[config.mk]
export PLATFORM = ihp-sg13g2
export DESIGN_NAME = mux32_serializer
export DESIGN_NICKNAME = d
export VERILOG_FILES = /design/src/rtl/mux32_serializer.sv
export SDC_FILE = /design/constraint.sdc
export NUM_CORES = 1
export LEC_CHECK = 0
export ABC_CLOCK_PERIOD_IN_PS = 1650
export BUFFER_PORTS_ARGS = -buffer_cell sg13g2_buf_2
export CAP_MARGIN = 20
export CELL_PAD_IN_SITES_DETAIL_PLACEMENT = 1
export CELL_PAD_IN_SITES_GLOBAL_PLACEMENT = 1
export CORE_ASPECT_RATIO = 2
export CORE_UTILIZATION = 43
export CTS_BUF_LIST = sg13g2_buf_4 sg13g2_buf_8
export CTS_CLUSTER_DIAMETER = 80
export CTS_CLUSTER_SIZE = 8
export DETAILED_ROUTE_END_ITERATION = 16
export GPL_TIMING_DRIVEN = 0
export PLACE_DENSITY = 0.92
export SLEW_MARGIN = 5
export SYNTH_ARGS = -nofsm -noshare
export SYNTH_HDL_FRONTEND = slang
export SYNTH_SLANG_ARGS = --single-unit
[constraint.sdc]
create_clock -name clk -period 1.65 [get_ports clk]
set_clock_uncertainty 0.1 [all_clocks]
set_input_delay 0.33 -clock clk [delete_from_list [all_inputs] [get_ports clk]]
set_output_delay 0.33 -clock clk [all_outputs]
set_load 0.005 [all_outputs]
[src/rtl/mux32_serializer.sv]
// Parallel-to-serial driver around an external 32:1 mux: registers the word and
// the select, and streams the mux output back out on a valid/ready port.
module mux32_serializer #(
   parameter int WORD_W    = 32,
   parameter int SEL_W     = 5,
   parameter bit MSB_FIRST = 1'b0
) (
   input  logic              clk,
   input  logic              rst,
   input  logic              load_valid,
   input  logic [WORD_W-1:0] load_data,
   output logic              load_ready,
   output logic [WORD_W-1:0] mux_a,
   output logic [SEL_W-1:0]  mux_sel,
   input  logic              mux_y,
   output logic              ser_bit,
   output logic              ser_valid,
   input  logic              ser_ready,
   output logic              ser_last
);

   localparam logic [SEL_W-1:0] LAST_BEAT = SEL_W'(WORD_W - 1);
   localparam logic [SEL_W-1:0] START_SEL = MSB_FIRST ? LAST_BEAT : '0;

   typedef enum logic {IDLE, SHIFT} state_t;

   state_t           state;
   logic [SEL_W-1:0] beat;
   logic [SEL_W-1:0] next_sel;

   // The mux does the bit selection; the serial bit is its output unchanged.
   assign ser_bit = mux_y;

   always_comb begin
      next_sel = MSB_FIRST ? (mux_sel - SEL_W'(1)) : (mux_sel + SEL_W'(1));
   end

   // Handshake outputs are registered alongside the state they describe.
   always_ff @(posedge clk) begin
      if (rst) begin
         state      <= IDLE;
         mux_a      <= '0;
         mux_sel    <= '0;
         beat       <= '0;
         load_ready <= 1'b1;
         ser_valid  <= 1'b0;
         ser_last   <= 1'b0;
      end else begin
         case (state)
            IDLE: begin
               if (load_valid) begin
                  state      <= SHIFT;
                  mux_a      <= load_data;
                  mux_sel    <= START_SEL;
                  beat       <= '0;
                  load_ready <= 1'b0;
                  ser_valid  <= 1'b1;
                  ser_last   <= 1'b0;
               end
            end
            SHIFT: begin
               if (ser_ready) begin
                  if (beat == LAST_BEAT) begin
                     state      <= IDLE;
                     mux_sel    <= '0;
                     load_ready <= 1'b1;
                     ser_valid  <= 1'b0;
                     ser_last   <= 1'b0;
                  end else begin
                     beat     <= beat + SEL_W'(1);
                     mux_sel  <= next_sel;
                     ser_last <= (beat == LAST_BEAT - SEL_W'(1));
                  end
               end
            end
            default: begin
               state      <= IDLE;
               load_ready <= 1'b1;
               ser_valid  <= 1'b0;
               ser_last   <= 1'b0;
            end
         endcase
      end
   end

endmodule
==> results of run 1 <==
## metrics by stage
step                 util  total power [mW]
finish              0.590              2.21
floorplan               -              1.68
global placement    0.564              1.76
detailed placement  0.574              1.78
CTS                 0.590              2.23
global route        0.590              2.29
## kinds of logic after synthesis
group	Yosys count	share of synthesized area
flops	46	0.606
mux	1	0.00488
other cells	1	0.00195
compound gates	48	0.119
simple gates	100	0.215
xor+xnor	3	0.0117
buf+inv	19	0.0410
## state kept, by name (all words and copies together), names as in the netlist
| signal | count |
|---|---|
| mux_a | 32 |
| beat | 5 |
| mux_sel | 5 |
| load_ready | 1 |
| ser_last | 1 |
| ser_valid | 1 |
| state | 1 |
## cells in the final DEF (no fill, tap or decap), types with 3 or more instances in the layout
cell type	count
tiehi	46
dfrbpq_1	46
nand4_1	3
buf_1	20
buf_2	80
a21oi_1	43
buf_4	9
nor2_1	9
nand2b_1	4
nor3_1	3
inv_1	7
nand2_1	67
nand3_1	4
## layer usage
layer | routed length (microns) | part of all wire
Metal2 | 5630 | 0.66
Metal3 | 2880 | 0.34
Metal4 | 76 | 0.0089
Metal5 | 0 | 0
## worst paths after layout
kind,from,endpoint,slack [ps],depth (start not counted)
setup / recovery,state,mux_a[21],270,8
setup reg to reg,state,mux_a[21],270,8
hold / removal,load_data[1],mux_a[1],170,3
hold reg to reg,mux_a[1],mux_a[1],200,2
## synthesized netlist by cell type, drive strengths merged (2+ instances only)
cell type	instances
dfrbpq	46
nand2b	4
inv	5
a21oi	43
buf	14
nor2b	2
nand3	4
and3	2
nor2	10
nand2	68
a22oi	2
nor3	3
xor2	2
nand4	3
o21ai	2
## power groups by stage
stage	clock, mW	combinational (mW)	sequential, mW
floorplan	0	0.0822	1.60
global placement	0	0.168	1.60
detailed placement	0	0.182	1.60
CTS	0.469	0.183	1.58
global route	0.504	0.206	1.58
finish	0.450	0.183	1.58
## critical path, stage by stage, from the launching register on
cell and delay [ps]:
dfrbpq_1 190, buf_8 70, buf_1 160, nand2b_1 110, buf_2 120, buf_2 120, buf_1 170, nand2_1 90
a21oi_1 100
## area by class of cell
type / count / area, sq um / area share
clock inverters: 2 / 10.9 / 0.00220
plain buffers: 14 / 125 / 0.0253
clock buffers: 9 / 131 / 0.0264
inverters: 5 / 27.2 / 0.00549
repair buffers: 87 / 769 / 0.155
flip-flops and latches: 46 / 2250 / 0.455
tie cells: 46 / 334 / 0.0674
multi-input cells: 152 / 1300 / 0.263
==> results.sh, run 1 <==
export IMPL_dp_cells=350
export IMPL_cp_required_ps=1640
export IMPL_whs_ps=169
export IMPL_setup_violations=0
export IMPL_ys_seq_area_frac=0.606
export IMPL_cts_buffers=9
export IMPL_gp_congestion=0.499
export IMPL_nets=398
export IMPL_postCtsSetupBuffers=0
export IMPL_synthCells=218
export IMPL_grt_pass1_vias=1915
export IMPL_design_area_sq_um=4950
export IMPL_grt_max_degree=9
export IMPL_num_io_pins=78
export IMPL_globalRoute_totalOverflow=0
export IMPL_rsz0062_at_grt="false"
export IMPL_ctsHoldBuffers=0
export IMPL_synth_ff_latch_count=46
export IMPL_use_metal4=0
export IMPL_wirelength_microns=8590
export IMPL_cts_sinks=46
export IMPL_synth_cell_types=27
export IMPL_synth_top_area_frac=0.606
export IMPL_root_buffer="buf_4"
export IMPL_grt_antenna_before_repair=0
export IMPL_synth_area_sq_um=3720
export IMPL_maxCapViolations=0
export IMPL_final_instance_count_excl_fill=361
export IMPL_num_tap_cells=0
export IMPL_rows=34
export IMPL_cts_clk_slew_worst_paths_ps=50
export IMPL_seqPwrFrac=0.714
export IMPL_grt_usage=0.0741
export IMPL_relSlewSlack=0.903
export IMPL_fin_crit_sh=0.833
export IMPL_grt_use_metal3=0.0867
export IMPL_worstSetupEndpointType="flip-flop"
export IMPL_core_sq_um=8390
export IMPL_comb_power_share=0.083
export IMPL_die_area_sq_um=16800
export IMPL_hold_class="primary input to flip-flop"
export IMPL_max_vdd_ir_drop_uv=11300
export IMPL_slew_violations=0
export IMPL_yosysWarnings=1
export IMPL_cts_resized=0
export IMPL_worstSetupPathType="flip-flop to flip-flop"
export IMPL_hold_viol_final=0
export IMPL_synth_flop_cell="dfrbpq_1"
export IMPL_antenna_diode_count=0
export IMPL_die_w_microns=101
export IMPL_intPower_mw=1.85
export IMPL_timing_setup_tns_ps=0
export IMPL_drc=0
export IMPL_p_leak_nw=195
export IMPL_place_hpwl_microns=6970
export IMPL_p_switching_mw=0.363
export IMPL_vias=1817
export IMPL_cts_tree="done"
export IMPL_viasPerCell=5.03
export IMPL_crit_fanout=8
export IMPL_drt_pass1_iter_count=4
export IMPL_drt_iter0_drc=81
export IMPL_nFillCells=625
export IMPL_synth_top_cell_by_area="dfrbpq_1"
export IMPL_start_util=0.443
export IMPL_finalCriticalPeriod_ps=1380
export IMPL_worst_pin_slew_ps=243
export IMPL_syn_avg_cell_area_sq_um=17.0
export IMPL_netSwitchingFraction=0.164
export IMPL_grt_pass1_wl_microns=13100
export IMPL_cts_max_path_buffers=2
export IMPL_clk_latency_ps=230
export IMPL_avgRoutedWirePerCell_microns=23.8
export IMPL_outcome="finished clean"
export IMPL_die_h_microns=166
export IMPL_critPathLaunchType="flip-flop"
export IMPL_layout_setup_ws_ps=275
export IMPL_area_delta_synth_final_pct=33.3
export IMPL_grt_metal2_usage=0.221
export IMPL_drtAntennaViolNets=0
export IMPL_postPlaceCellArea_sq_um=4810
export IMPL_pwr_share_clk=0.203
export IMPL_grt_busiest_layer="Metal2"
export IMPL_cp_arrival_ps=1370
export IMPL_max_freq_ghz=0.727
export IMPL_synth_area_leaders="dfrbpq_1 61%, nand2_1 13%, a21oi_1 10%"
export IMPL_drv_fanout=0
export IMPL_drive_above_1_share=0.258
export IMPL_power_density_nw_per_um2=447
export IMPL_cts_htree_levels=3
export IMPL_place_ws_ps=280
export IMPL_portBuffers=76
Power figures use the tool's default switching activity.
==> run 2, diff against run 1 <==
Settings changed: ABC_CLOCK_PERIOD_IN_PS 1650 to 1200, CORE_UTILIZATION 43 to 36, PLACE_DENSITY 0.92 to 0.83.
Clock period 1.65 ns to 1.2 ns, I/O delays scaled along.
==> run 2 against run 1 <==
First-iteration DRC count rose by 8.6%. Cell area grew 4.9%. Count of clock-buffer cells in the layout is the same. Cell count rose by 2.2%. Flip-flop and latch count is the same. Total power rose by 54%. Utilization down 7.1 points. Worst setup slack got worse by 210 ps. Critical path depth shrank 4. Non-clock buffer count up 8. Largest power group unchanged.
==> results.sh, run 2 (synthesized netlist as in run 1, its figures left out) <==
export IMPL_outcome="finished clean"
export IMPL_grt_usage=0.0710
export IMPL_hold_class="primary input to flip-flop"
export IMPL_cp_required_ps=1150
export IMPL_max_vdd_ir_drop_uv=4410
export IMPL_avgRoutedWirePerCell_microns=25.5
export IMPL_place_hpwl_microns=7570
export IMPL_cts_buffers=9
export IMPL_viasPerCell=5.12
export IMPL_core_sq_um=10000
export IMPL_r2r_start="beat[1]"
export IMPL_portBuffers=76
export IMPL_max_freq_ghz=0.881
export IMPL_start_util=0.371
export IMPL_fin_crit_sh=0.946
export IMPL_cts_tree="done"
export IMPL_drtAntennaViolNets=0
export IMPL_mostFrequentLayoutCells="85 x buf_2, 66 x nand2_1, 46 x dfrbpq_1, 46 x tiehi, 42 x a21oi_1"
export IMPL_grt_pass1_vias=1927
export IMPL_num_tap_cells=0
export IMPL_min_path_cells=3
export IMPL_rows=37
export IMPL_worstSetupPathType="flip-flop to flip-flop"
export IMPL_setup_violations=0
export IMPL_die_w_microns=107
export IMPL_root_buffer="buf_8"
export IMPL_cts_clk_slew_worst_paths_ps=30
export IMPL_regMostFlops="mux_a"
export IMPL_worst_r2r_path_depth=4
export IMPL_cts_sinks=46
export IMPL_gp_congestion=0.483
export IMPL_top_regs="mux_a (32), beat (5), mux_sel (5)"
export IMPL_metal3_length_microns=2950
export IMPL_final_common_cell="buf_2"
export IMPL_drv_fanout=0
export IMPL_crit_fanout=5
export IMPL_r2r_end="ser_valid"
export IMPL_antenna_diode_count=0
export IMPL_wirelength_microns=9400
export IMPL_cts_htree_levels=3
export IMPL_maxCapViolations=0
export IMPL_fin_util=0.519
export IMPL_die_h_microns=179
export IMPL_final_instance_count_excl_fill=369
export IMPL_dp_cells=350
export IMPL_ctsHoldBuffers=0
export IMPL_drive_above_1_share=0.290
export IMPL_drc=0
export IMPL_vias=1891
export IMPL_drt_iter0_drc=88
export IMPL_area_delta_synth_final_pct=39.8
export IMPL_reg2reg_slack_ps=60
export IMPL_power_density_nw_per_um2=657
export IMPL_slew_violations=0
export IMPL_grt_max_degree=9
export IMPL_grt_pass1_wl_microns=14100
export IMPL_wl_metal2_microns=6150
export IMPL_relSlewSlack=0.883
export IMPL_globalRoute_totalOverflow=0
export IMPL_worstHoldStart="load_data[14]"
export IMPL_critPathLaunchType="flip-flop"
export IMPL_dr_wl_metal4_microns=293
export IMPL_finalCriticalPeriod_ps=1140
export IMPL_drt_pass1_iter_count=4
export IMPL_hold_end="mux_a[14]"
export IMPL_worstSetupEndpointType="flip-flop"
export IMPL_hold_viol_final=0
export IMPL_worst_pin_slew_ps=293
export IMPL_num_io_pins=78
export IMPL_cp_arrival_ps=1090
export IMPL_routed_top_layer="Metal4"
export IMPL_cts_max_path_buffers=2
export IMPL_rsz0062_at_grt="false"
export IMPL_clk_latency_ps=170
export IMPL_grt_antenna_before_repair=0
export IMPL_die_area_sq_um=19100
export IMPL_nets=406
export IMPL_p_leak_nw=291
export IMPL_largest_reg_flops=32
==> run 2: per-stage QoR <==
step                area (sq um)  worst slack (ps)  power, mW  TNS (ps)  hold slack, ps
floorplan                   4040               253       2.31         0             185
global placement            4730              12.0       2.43         0             186
detailed placement          4810              -192       2.46     -4930             188
CTS                         5090              11.4       3.42         0             125
global route                5200              3.04       3.51         0             116
finish                      5200              64.7       3.41         0             134
==> run 2: worst max path at each step <==
stage / from / endpoint / cells past startpoint
final: beat[1] / ser_valid / 4
after global routing: state / mux_a[17] / 7
after CTS: state / mux_a[6] / 8
after detailed placement: state / mux_a[6] / 8
after global placement: load_valid / mux_a[14] / 6
after floorplan: beat[1] / ser_valid / 4
==> run 2: routing by layer <==
metal,GRT usage,vias to the layer above
Metal2,0.221,847
Metal3,0.0775,28
Metal1,-,1016
Metal4,0.00123,0
Metal5,0,-
==> run 2: cell type report <==
type / instances / area, sq um
multi-input cells: 152 / 1320
flip-flops and latches: 46 / 2250
inverters: 5 / 27.2
fillers: 719 / 4810
clock buffers: 9 / 212
tie cells: 46 / 334
repair buffers: 95 / 896
plain buffers: 14 / 145
clock inverters: 2 / 10.9
==> run 2: critical path: stages (launching register included) <==
cell and delay [ps]:
dfrbpq_1 230, and4_2 240, nand4_1 270, a21oi_1 140, nor2_1 50
==> run 2: what timing repair did <==
| action | CTS | global route |
|---|---|---|
| pin swaps | 1 | 2 |
| endpoints found under the setup margin | 34 | 27 |
| setup buffers | 2 | 6 |
| hold endpoints to repair | 0 | 0 |
| resized for setup | 13 | 10 |
==> run 2: report_power, final <==
group,internal (mW),switching [mW]
registers,2.16,0.0234
clock network,0.556,0.391
logic,0.138,0.150
==> run 3, diff against run 2 <==
Settings changed: BUFFER_PORTS_ARGS -buffer_cell sg13g2_buf_2 to -buffer_cell sg13g2_buf_1, RECOVER_POWER from default to 100.
==> run 3 against run 2 <==
Cell count down 0.81%. Hold slack worse by 1.4 ps. Cell area shrank 3.1%. Critical path depth unchanged. Clock power fell by 0.8%. Largest cell class unchanged. First-iteration DRC count down 23%. Flip-flop and latch count unchanged. Fmax rose by 0.42%. Highest routed layer unchanged. Global-route usage shrank 0.40 points.
==> results.sh, run 3 (synthesized netlist as in run 1, its figures left out) <==
export IMPL_path_delay_family="simple AND/OR/NAND/NOR gates"
export IMPL_num_io_pins=78
export IMPL_timing_setup_tns_ps=0
export IMPL_core_sq_um=10000
export IMPL_drt_pass1_iter_count=4
export IMPL_netSwitchingFraction=0.163
export IMPL_nets=403
export IMPL_fin_util=0.503
export IMPL_outcome="finished clean"
export IMPL_dp_cells=350
export IMPL_rsz0062_at_grt="false"
export IMPL_multi_input_area_sq_um=1300
export IMPL_cp_required_ps=1150
export IMPL_cts_clk_slew_worst_paths_ps=30
export IMPL_r2r_end="mux_sel[3]"
export IMPL_comb_power_share=0.077
export IMPL_globalRoute_totalOverflow=0
export IMPL_worst_r2r_path_depth=4
export IMPL_hold_end="mux_a[12]"
export IMPL_max_freq_ghz=0.884
export IMPL_worst_pin_slew_ps=252
export IMPL_drv_fanout=0
export IMPL_grt_max_degree=9
export IMPL_whs_ps=133
export IMPL_regMostFlops="mux_a"
export IMPL_final_instance_count_excl_fill=366
export IMPL_crit_slowest_cell="nand4_1"
export IMPL_cts_buffers=9
export IMPL_root_buffer="buf_8"
export IMPL_area_delta_synth_final_pct=35.4
export IMPL_num_tap_cells=0
export IMPL_cts_tree="done"
export IMPL_critPathLaunchType="flip-flop"
export IMPL_die_h_microns=179
export IMPL_viasPerCell=5.04
export IMPL_path_cells="and4_1 > nand4_1 > nand2b_1 > nor2_1"
export IMPL_start_util=0.371
export IMPL_cts_sinks=46
export IMPL_slew_violations=0
export IMPL_drive_above_1_share=0.0683
export IMPL_crit_fanout=5
export IMPL_cp_slowest_stage_delay_ps=260
export IMPL_crit_buf_inv=0
export IMPL_die_w_microns=107
export IMPL_p_leak_nw=295
export IMPL_clk_latency_ps=170
export IMPL_worstSetupPathType="flip-flop to flip-flop"
export IMPL_avgRoutedWirePerCell_microns=24.3
export IMPL_final_common_cell="buf_1"
export IMPL_mostFrequentLayoutCells="92 x buf_1, 67 x nand2_1, 46 x dfrbpq_1, 46 x tiehi, 43 x a21oi_1"
export IMPL_cts_htree_levels=3
export IMPL_hold_viol_final=0
export IMPL_die_area_sq_um=19100
export IMPL_drt_iter0_drc=68
export IMPL_min_path_cells=3
export IMPL_cp_arrival_ps=1080
export IMPL_worstHoldStart="load_data[12]"
export IMPL_grt_pass1_vias=1921
export IMPL_vias=1845
export IMPL_reg2reg_slack_ps=70
export IMPL_relSlewSlack=0.900
export IMPL_grt_usage=0.0670
export IMPL_largest_reg_flops=32
export IMPL_cts_max_path_buffers=2
export IMPL_wirelength_microns=8890
export IMPL_top_regs="mux_a (32), beat (5), mux_sel (5)"
export IMPL_finalCriticalPeriod_ps=1130
export IMPL_register_area_sq_um=2250
export IMPL_gp_congestion=0.483
export IMPL_place_hpwl_microns=7250
export IMPL_seqPwrFrac=0.645
export IMPL_worstSetupEndpointType="flip-flop"
export IMPL_fin_crit_sh=0.942
export IMPL_p_switching_mw=0.551
export IMPL_rows=37
export IMPL_setup_violations=0
export IMPL_max_vdd_ir_drop_uv=9980
export IMPL_nFillCells=727
export IMPL_portBuffers=76
export IMPL_antenna_diode_count=0
export IMPL_power_density_nw_per_um2=671
export IMPL_grt_antenna_before_repair=0
export IMPL_hold_class="primary input to flip-flop"
export IMPL_intPower_mw=2.83
export IMPL_grt_pass1_wl_microns=13400
export IMPL_drtAntennaViolNets=0
export IMPL_maxCapViolations=0
export IMPL_pwr_share_clk=0.278
export IMPL_drc=0
export IMPL_r2r_start="beat[1]"
run 3: changes by cell type in the layout (fill, tap and decap cells not counted), sizes merged:
cell	previous run	this run
buf	118	115
run 3: worst register-to-register path: cells and delay by family, from the launching register on:
| kind | cells | stage delay [ps] |
|---|---|---|
| flip-flops | 1 | 220 |
| AND/OR/NAND/NOR | 4 | 690 |
run 3: what timing repair did:
item | CTS | global route
gates resized for setup | 11 | 12
pin swaps | 1 | 1
hold buffers | 0 | 0
setup buffers | 1 | 4
endpoints found under the setup margin | 34 | 33
hold endpoints to repair | 0 | 0
run 3: area by class of cell:
class                           count  area share
Multi-Input combinational cell    152       0.258
Inverter                            5     0.00541
Timing Repair Buffer               92       0.147
Sequential cell                    46       0.448
Tie cell                           46      0.0663
Clock inverter                      2     0.00216
Clock buffer                        9      0.0422
Buffer                             14      0.0310
run 3: how the worst max path moves through the flow:
stage          cells past startpoint        from    endpoint
6_report                           4     beat[1]  mux_sel[3]
5_1_grt                            7       state    mux_a[1]
4_1_cts                            7       state   mux_a[20]
3_5_place_dp                       7  load_valid   mux_a[16]
3_3_place_gp                       6  load_valid   mux_a[14]
2_1_floorplan                      4     beat[1]   ser_valid
run 3: power by group through the flow:
stage,clock [mW],combinational (mW),sequential (mW)
global placement,0,0.212,2.20
floorplan,0,0.113,2.20
finish,0.939,0.258,2.18
CTS,0.964,0.242,2.18
global route,1.02,0.292,2.18
detailed placement,0,0.231,2.20
run 3: layer usage:
layer	wire [microns]	track usage
Metal2	5950	0.206
Metal3	2860	0.0758
Metal5	0	0
Metal4	76	0.000246
run 3: per-stage QoR:
step / worst slack (ps) / power (mW) / instance area [sq um]
2_1_floorplan: 253 / 2.31 / 4040
3_3_place_gp: -30.2 / 2.41 / 4590
3_5_place_dp: -181 / 2.43 / 4670
4_1_cts: 0.174 / 3.39 / 4940
5_1_grt: 2.98 / 3.49 / 5030
6_report: 69.4 / 3.38 / 5030
